### src/rtl/sram_array.sv
// rtl/sram_array.sv - DEPTH x N synchronous SRAM bank with registered read, bit-masked write and hardware clear
module sram_array #(
  parameter int N      = 8,
  parameter int DEPTH  = 16,
  parameter int ADDR_W = 4
) (
  input  logic              clk,
  input  logic              rst_n,
  input  logic              req_valid,
  output logic              req_ready,
  input  logic              req_write,
  input  logic [ADDR_W-1:0] addr,
  input  logic [N-1:0]      data_in,
  input  logic [N-1:0]      wmask,
  input  logic              clear_req,
  output logic              rd_valid,
  output logic [N-1:0]      data_out,
  output logic              init_busy
);

  typedef enum logic {ST_INIT, ST_READY} state_t;

  localparam logic [ADDR_W:0]   LP_DEPTH = (ADDR_W+1)'(DEPTH);
  localparam logic [ADDR_W-1:0] LP_LAST  = ADDR_W'(DEPTH-1);

  state_t            r_state;
  state_t            w_state_nxt;
  logic [ADDR_W-1:0] r_cnt;
  logic [N-1:0]      r_mem [DEPTH];
  logic              r_rd_valid;
  logic [N-1:0]      r_data_out;

  logic              w_accept;
  logic              w_wr;
  logic              w_rd;
  logic              w_in_range;
  logic              w_cnt_last;
  logic [N-1:0]      w_rd_data;

  assign w_accept   = req_valid & req_ready;
  assign w_wr       = w_accept & req_write;
  assign w_rd       = w_accept & ~req_write;
  assign w_in_range = ({1'b0, addr} < LP_DEPTH);
  assign w_cnt_last = (r_cnt == LP_LAST);
  assign w_rd_data  = w_in_range ? r_mem[addr] : '0;

  always_ff @(posedge clk or negedge rst_n) begin
    if (!rst_n) begin
      r_state <= ST_INIT;
    end else begin
      r_state <= w_state_nxt;
    end
  end

  always_comb begin
    w_state_nxt = r_state;
    case (r_state)
      ST_INIT:  if (w_cnt_last) w_state_nxt = ST_READY;
      ST_READY: if (clear_req)  w_state_nxt = ST_INIT;
      default:  w_state_nxt = ST_INIT;
    endcase
  end

  always_comb begin
    init_busy = (r_state == ST_INIT);
    req_ready = (r_state == ST_READY) && !clear_req;
  end

  // Counter parks at 0 in READY so a clear always restarts from row 0.
  always_ff @(posedge clk or negedge rst_n) begin
    if (!rst_n) begin
      r_cnt <= '0;
    end else if (r_state == ST_INIT) begin
      r_cnt <= w_cnt_last ? '0 : r_cnt + 1'b1;
    end else begin
      r_cnt <= '0;
    end
  end

  // Array carries no reset; zero contents come only from the INIT sweep.
  always_ff @(posedge clk) begin
    if (init_busy) begin
      r_mem[r_cnt] <= '0;
    end else if (w_wr && w_in_range) begin
      r_mem[addr] <= (r_mem[addr] & ~wmask) | (data_in & wmask);
    end
  end

  always_ff @(posedge clk or negedge rst_n) begin
    if (!rst_n) begin
      r_rd_valid <= 1'b0;
      r_data_out <= '0;
    end else begin
      r_rd_valid <= w_rd;
      if (w_rd) r_data_out <= w_rd_data;
    end
  end

  assign rd_valid = r_rd_valid;
  assign data_out = r_data_out;

endmodule

### config.mk
export PLATFORM = asap7
export DESIGN_NAME = sram_array
export DESIGN_NICKNAME = d
export VERILOG_FILES = /design/src/rtl/sram_array.sv
export SDC_FILE = /design/constraint.sdc
export NUM_CORES = 1
export LEC_CHECK = 0
export BUFFER_PORTS_ARGS = -buffer_cell BUFx2_ASAP7_75t_R
export CORE_ASPECT_RATIO = 0.7
export CORE_MARGIN = 2
export CORE_UTILIZATION = 65
export CORNER = BC
export DETAILED_ROUTE_END_ITERATION = 7
export PLACE_DENSITY = 0.92
export SLEW_MARGIN = 15
export SYNTH_ARGS = -nofsm -noshare
export SYNTH_HDL_FRONTEND = slang
export SYNTH_SLANG_ARGS = --single-unit
### constraint.sdc
# times in ps, capacitances in fF
create_clock -name clk -period 737 [get_ports clk]
set_input_delay 110.55 -clock clk [delete_from_list [all_inputs] [get_ports clk]]
set_output_delay 110.55 -clock clk [all_outputs]
set_load 1 [all_outputs]
==> results of run 1 <==
==> final timing paths <==
kind / slack (ps) / to / start
max: 316 / r_mem[0][0] / addr[0]
min: 49 / data_out[6] / data_out[6]
max reg2reg: 351 / r_mem[13][7] / r_state
min reg2reg: 49 / data_out[6] / data_out[6]
max in group asynchronous: 671 / r_cnt[1] / rst_n
min in group asynchronous: 51 / data_out[7] / rst_n
==> kinds of logic after synthesis <==
group	count (synthesis)	synth area share, %
DFF	142	36.0
AOI/OAI and AO/OA	395	41.7
xor gates and xnor gates	2	0.271
other	1	0.0369
and+or+nand+nor	139	11.1
buffers and inverters	230	10.9
==> through the flow <==
stage          area, um^2  hold slack (ps)  instances  utilization [%]  power (W)
4_1_cts               125             49.6        999             70.1    0.00187
2_1_floorplan         119             46.9        922                -    0.00146
6_report              125             49.3        999             70.1    0.00187
5_1_grt               125             49.6        999             70.1    0.00192
3_3_place_gp          118             48.5        968             66.6    0.00150
3_5_place_dp          118             49.2        968             66.6    0.00152
==> critical path, cell delays in order <==
cell and delay, ps:
BUFx2 10, BUFx3 48, INVx1 106, AND3x1 31, OA21x2 52, NAND2x1 58
OA31x2 33
==> power by group through the flow <==
stage,sequential (W),combinational [W],clock [W]
after global routing,0.000681,0.000876,0.000363
after CTS,0.000674,0.000840,0.000353
after detailed placement,0.000682,0.000836,0
after floorplan,0.000666,0.000798,0
final,0.000674,0.000847,0.000354
after global placement,0.000680,0.000825,0
==> layout by cell type, fill, tap and decap left out, types with 4 or more instances in the layout <==
master,Yosys,layout
AO21x1,177,177
INVx1,154,154
DFFHQNx1,128,128
OA21x2,77,77
OA31x2,64,64
AND2x2,59,59
NAND2x1,40,40
BUFx2,50,36
AOI221x1,18,18
OA211x2,16,16
BUFx10,0,16
OR3x1,15,15
AOI22x1,14,14
DFFASRHQNx1,14,14
TIEHIx1,1,14
AO32x1,11,11
AND3x1,7,7
AO211x2,6,6
AND4x1,5,5
OAI21x1,4,4
NAND2x2,4,4
AO221x1,4,4
BUFx12,0,4
BUFx3,20,4
==> synth_stat cells, types with 3 or more instances <==
cell type and n:
AO21x1 177, INVx1 154, DFFHQNx1 128, OA21x2 77
OA31x2 64, AND2x2 59, BUFx2 50, NAND2x1 40
BUFx3 20, AOI221x1 18, OA211x2 16, OR3x1 15
AOI22x1 14, DFFASRHQNx1 14, AO32x1 11, AND3x1 7
AO211x2 6, AND4x1 5, AO221x1 4, BUFx6f 4
NAND2x2 4, OAI21x1 4, AND5x2 3, NOR2x1 3
==> cell type report <==
cell class	count	area, um^2	area share, %
clock inverters	3	0.277	0.222
repair buffers	39	2.90	2.33
multi-input cells	536	62.8	50.5
clock buffers	28	6.04	4.85
inverters	155	6.84	5.49
tie cells	14	0.612	0.492
well taps	82	2.39	1.92
flip-flops and latches	142	42.6	34.2
==> registers in the layout, summed over array words and instances, names as in the netlist <==
register / flops
data_out: 8
r_cnt: 4
r_mem: 128
r_state: 1
rd_valid: 1
==> metal layers <==
layer	up-vias	wire length, um	global-route usage, %
M1	3091	-	-
M2	4475	949	24.7
M3	697	1150	17.9
M4	71	421	3.86
M5	2	42	1.71
M6	0	0	0
M7	-	0	0
==> results.py, run 1 <==
metrics = {
    "floorplanning": {
        "chipHeight_um": 15.3,
        "initial_core_util_pct": 66.7,
        "pin_count": 36,
        "die_w_um": 20.1,
        "dieArea_um2": 308,
        "core-area_um2": 178,
        "rows": 41,
    },
    "power": {
        "p_per_area_nw_per_um2": 15100,
        "pwr-share-seq_pct": 36.0,
        "p_comb_share_pct": 45.2,
        "p_sw_share_pct": 31.7,
        "ir_drop_mv": 6.98,
        "p_sw_w": 0.000594,
        "p_leak_nw": 66.8,
        "internal-power_w": 0.00128,
        "p_clk_share_pct": 18.9,
    },
    "logic_synthesis": {
        "synth_cells": 909,
        "synth_top_area_share_pct": 31.5,
        "synth-async-reset-ratio_pct": 9.86,
        "synth.avg_cell_area_um2": 0.130,
        "synth_top_area_cell": "DFFHQNx1",
        "ys_seq_area_share_pct": 36.0,
        "ys_ff_latch": 142,
        "synthFlopType": "DFFHQNx1",
        "yosys_warnings": 1,
        "syn-cell-area_um2": 118,
        "synth_area_leaders": "DFFHQNx1 (32%), AO21x1 (13%), OA31x2 (12%), OA21x2 (6.6%), INVx1 (5.7%)",
        "synthDistinctLibCells": 33,
    },
    "sta": {
        "fin_crit_ps": 421,
        "hold_viol": 0,
        "drv_slew": 0,
        "finalSetupTns_ps": 0,
        "rsz0062_at_grt": "no",
        "fin_skew_ps": 4.52,
        "worst_pin_slew_ps": 227,
        "max_slew_margin_pct": 29.1,
        "period_share_pct": 57.1,
        "setup_slack_ps": 316,
        "setup_viol": 0,
        "maxClockFrequency_ghz": 2.38,
    },
    "worst_setup_path": {
        "reg2reg_depth": 5,
        "crit_path_max_fanout": 63,
        "required_ps": 789,
        "cp-end-kind": "flop",
        "arrival_ps": 473,
        "worstSetupPathType": "in2reg",
        "startpoint_type": "input pin",
    },
    "drt": {
        "vias_per_cell": 8.34,
        "drt_iter0_drc": 288,
        "wl_um": 2560,
        "num_vias": 8336,
        "drcViolationCount": 0,
        "wire_per_inst_um": 2.56,
        "dr.pass1.iters": 4,
        "postRouteAntennaNets": 0,
    },
    "run_status": {
        "status": "finished, final reports clean",
    },
    "hold_path": {
        "hold_depth": 2,
        "hp-class": "reg2reg",
    },
    "layout": {
        "fillCellCount": 808,
        "syn_to_final_growth_pct": 5.13,
        "fin_nets": 930,
        "diodes": 0,
        "drive_above_1_share_pct": 33.4,
    },
    "placement": {
        "dpl.hpwl_um": 1710,
        "place_congestion": 0.634,
        "post-place-ws_ps": 261,
        "portBuffers": 35,
    },
    "clocking": {
        "clock-sinks": 142,
        "path_clk_slew_ps": 11,
        "post-cts-setup-buffer-count": 0,
        "clk_latency_ps": 64,
        "h-tree-depth": 4,
        "cts_resized": 0,
        "holdBufCountCts": 0,
        "cts_tree": "done",
        "cts_max_path_buffers": 2,
        "cts-root-buf": "BUFx4",
        "cts_made_buffers": 17,
    },
    "global_routing": {
        "grt.overflow.total": 0,
        "grt_pass1_wl_um": 3870,
        "grt_max_degree": 64,
        "grt_pass1_vias": 7033,
        "grt_use_total_pct": 9.84,
    },
    "flow_run": {
        "cap_violations": 0,
    },
}
Power figures use the tool's default switching activity.
==> inputs of run 2 (changes only) <==
--- a/config.mk
+++ b/config.mk
@@ -8,10 +8,10 @@
 export BUFFER_PORTS_ARGS = -buffer_cell BUFx2_ASAP7_75t_R
 export CORE_ASPECT_RATIO = 0.7
 export CORE_MARGIN = 2
-export CORE_UTILIZATION = 65
+export CORE_UTILIZATION = 62
 export CORNER = BC
 export DETAILED_ROUTE_END_ITERATION = 7
-export PLACE_DENSITY = 0.92
+export PLACE_DENSITY = 0.89
 export SLEW_MARGIN = 15
 export SYNTH_ARGS = -nofsm -noshare
 export SYNTH_HDL_FRONTEND = slang
==> constraint.sdc (replaced) <==
# times in ps, capacitances in fF
create_clock -name clk -period 411 [get_ports clk]
set_input_delay 61.65 -clock clk [delete_from_list [all_inputs] [get_ports clk]]
set_output_delay 61.65 -clock clk [all_outputs]
set_load 1 [all_outputs]
==> results.py, run 2 (synthesized netlist as in run 1, its figures left out) <==
metrics = {
    "floorplanning": {
        "initial_core_util_pct": 63.6,
        "core-area_um2": 186,
        "dieArea_um2": 319,
        "rows": 42,
        "die_w_um": 20.5,
        "chipHeight_um": 15.6,
        "pin_count": 36,
    },
    "sta": {
        "rsz0062_at_grt": "no",
        "fin_crit_ps": 328,
        "fin_skew_ps": 4.69,
        "maxClockFrequency_ghz": 3.05,
        "hold_viol": 0,
        "finalSetupTns_ps": 0,
        "period_share_pct": 79.7,
        "drv_slew": 0,
        "setup_viol": 0,
        "max_slew_margin_pct": 56.2,
        "worst_pin_slew_ps": 140,
    },
    "placement": {
        "place_congestion": 0.594,
        "portBuffers": 35,
        "dpl.hpwl_um": 1770,
        "placedCellCount": 979,
        "dpl-instance-area_um2": 119,
    },
    "worst_setup_path": {
        "reg2reg_depth": 6,
        "cp-end-kind": "flop",
        "startpoint_type": "flop",
        "crit_path_max_fanout": 26,
        "rr_endpoint": "r_mem[1][4]",
        "worstSetupPathType": "reg2reg",
        "critPathMaxStageDelay_ps": 62,
        "required_ps": 465,
        "crit_chain": "OR2x2, OR3x1, AND3x1, BUFx3, NAND2x1, OA31x2",
        "slowest_stage": "DFFASRHQNx1",
        "arrival_ps": 382,
        "r2r_start": "r_state",
        "r2r_setup_slack_ps": 83,
    },
    "drt": {
        "wl_um": 2630,
        "num_vias": 8361,
        "wl_m2_um": 959,
        "postRouteAntennaNets": 0,
        "drcViolationCount": 0,
        "dr.pass1.iters": 4,
        "vias_per_cell": 8.27,
        "m3_length_um": 1190,
        "wl_m4_um": 424,
        "wire_per_inst_um": 2.60,
        "drt_iter0_drc": 249,
    },
    "layout": {
        "instances_no_fill": 1011,
        "diodes": 0,
        "fillCellCount": 827,
        "syn_to_final_growth_pct": 6.45,
        "fin_area_um2": 126,
        "regMostFlops": "r_mem",
        "final_cell_mix": "AO21x1 (177), INVx1 (154), DFFHQNx1 (128), OA21x2 (77), OA31x2 (64)",
        "fin_nets": 939,
        "largest_register_ff_count": 128,
        "layout_commonest_cell": "AO21x1",
        "drive_above_1_share_pct": 34.1,
    },
    "power": {
        "ir_drop_mv": 19.5,
        "p_leak_nw": 67.8,
        "p_per_area_nw_per_um2": 27000,
        "p_clk_share_pct": 19.1,
        "pwr-share-seq_pct": 35.4,
        "p_sw_w": 0.00110,
        "p_comb_share_pct": 45.4,
        "internal-power_w": 0.00230,
        "p_sw_share_pct": 32.4,
    },
    "clocking": {
        "holdBufCountCts": 0,
        "clk_latency_ps": 64,
        "post-cts-setup-buffer-count": 0,
        "cts_max_path_buffers": 2,
        "cts_resized": 0,
        "cts_made_buffers": 17,
        "cts_tree": "done",
        "h-tree-depth": 4,
        "clock-sinks": 142,
        "cts-root-buf": "BUFx4",
        "path_clk_slew_ps": 13,
    },
    "global_routing": {
        "grt_pass1_wl_um": 4020,
        "grt_pass1_vias": 7435,
        "grt_max_degree": 37,
        "grt_use_total_pct": 9.87,
        "grt.overflow.total": 0,
    },
    "hold_path": {
        "hp-class": "in2async",
    },
    "run_status": {
        "status": "finished, final reports clean",
    },
    "flow_run": {
        "cap_violations": 0,
    },
}
[run 2: cell types whose count changed in the layout (fill, tap and decap cells not counted), sizes merged]
cell,delta
CKINVDC,+2
BUF,+3
INV,+5
[run 2: worst max-delay path: cells and delay by family, from the launching register on]
family	cells	cell delay [ps]
DFF	1	62
buffers and inverters	1	34
AOI/OAI and AO/OA	1	32
and+or+nand+nor	4	169
[run 2: power groups by stage]
stage	combinational, W	clock [W]	sequential (W)
floorplan	0.00143	0	0.00119
global placement	0.00150	0	0.00122
detailed placement	0.00153	0	0.00122
CTS	0.00153	0.000649	0.00121
global route	0.00160	0.000667	0.00122
finish	0.00154	0.000651	0.00121
[run 2: per-stage QoR]
stage	power [W]	util [%]	setup slack (ps)	hold slack, ps
6_report	0.00340	67.7	83.3	1.56
4_1_cts	0.00339	67.7	96.6	1.01
3_5_place_dp	0.00274	64.0	87.7	48.8
2_1_floorplan	0.00262	-	151	44.7
5_1_grt	0.00349	67.7	81.0	0.261
3_3_place_gp	0.00272	64.0	91.5	48.5
[run 2: how the worst max path moves through the flow]
stage	startpoint	to	cells past startpoint	slack, ps
global placement	req_valid	r_mem[4][0]	6	91
CTS	r_state	r_mem[1][2]	6	97
finish	r_state	r_mem[1][4]	6	83
detailed placement	clear_req	r_mem[1][4]	7	88
global route	r_state	r_mem[1][2]	6	81
floorplan	addr[1]	r_mem[15][7]	6	151
[run 2: layer usage]
layer | up-vias | track usage [%]
M5 | 2 | 1.81
M1 | 3110 | -
M6 | 0 | 0
M2 | 4524 | 25.0
M4 | 57 | 3.44
M3 | 668 | 18.0
M7 | - | 0
[run 2: area by class of cell]
type / instances / area [um^2] / share of cell area (%)
clock buffer: 22 / 5.55 / 4.41
multi-input combinational: 536 / 62.8 / 49.8
tap: 84 / 2.45 / 1.94
sequential: 142 / 42.6 / 33.8
clock inverter: 10 / 1.36 / 1.08
tie: 14 / 0.612 / 0.486
inverter: 155 / 6.84 / 5.42
timing repair buffer: 48 / 3.81 / 3.02
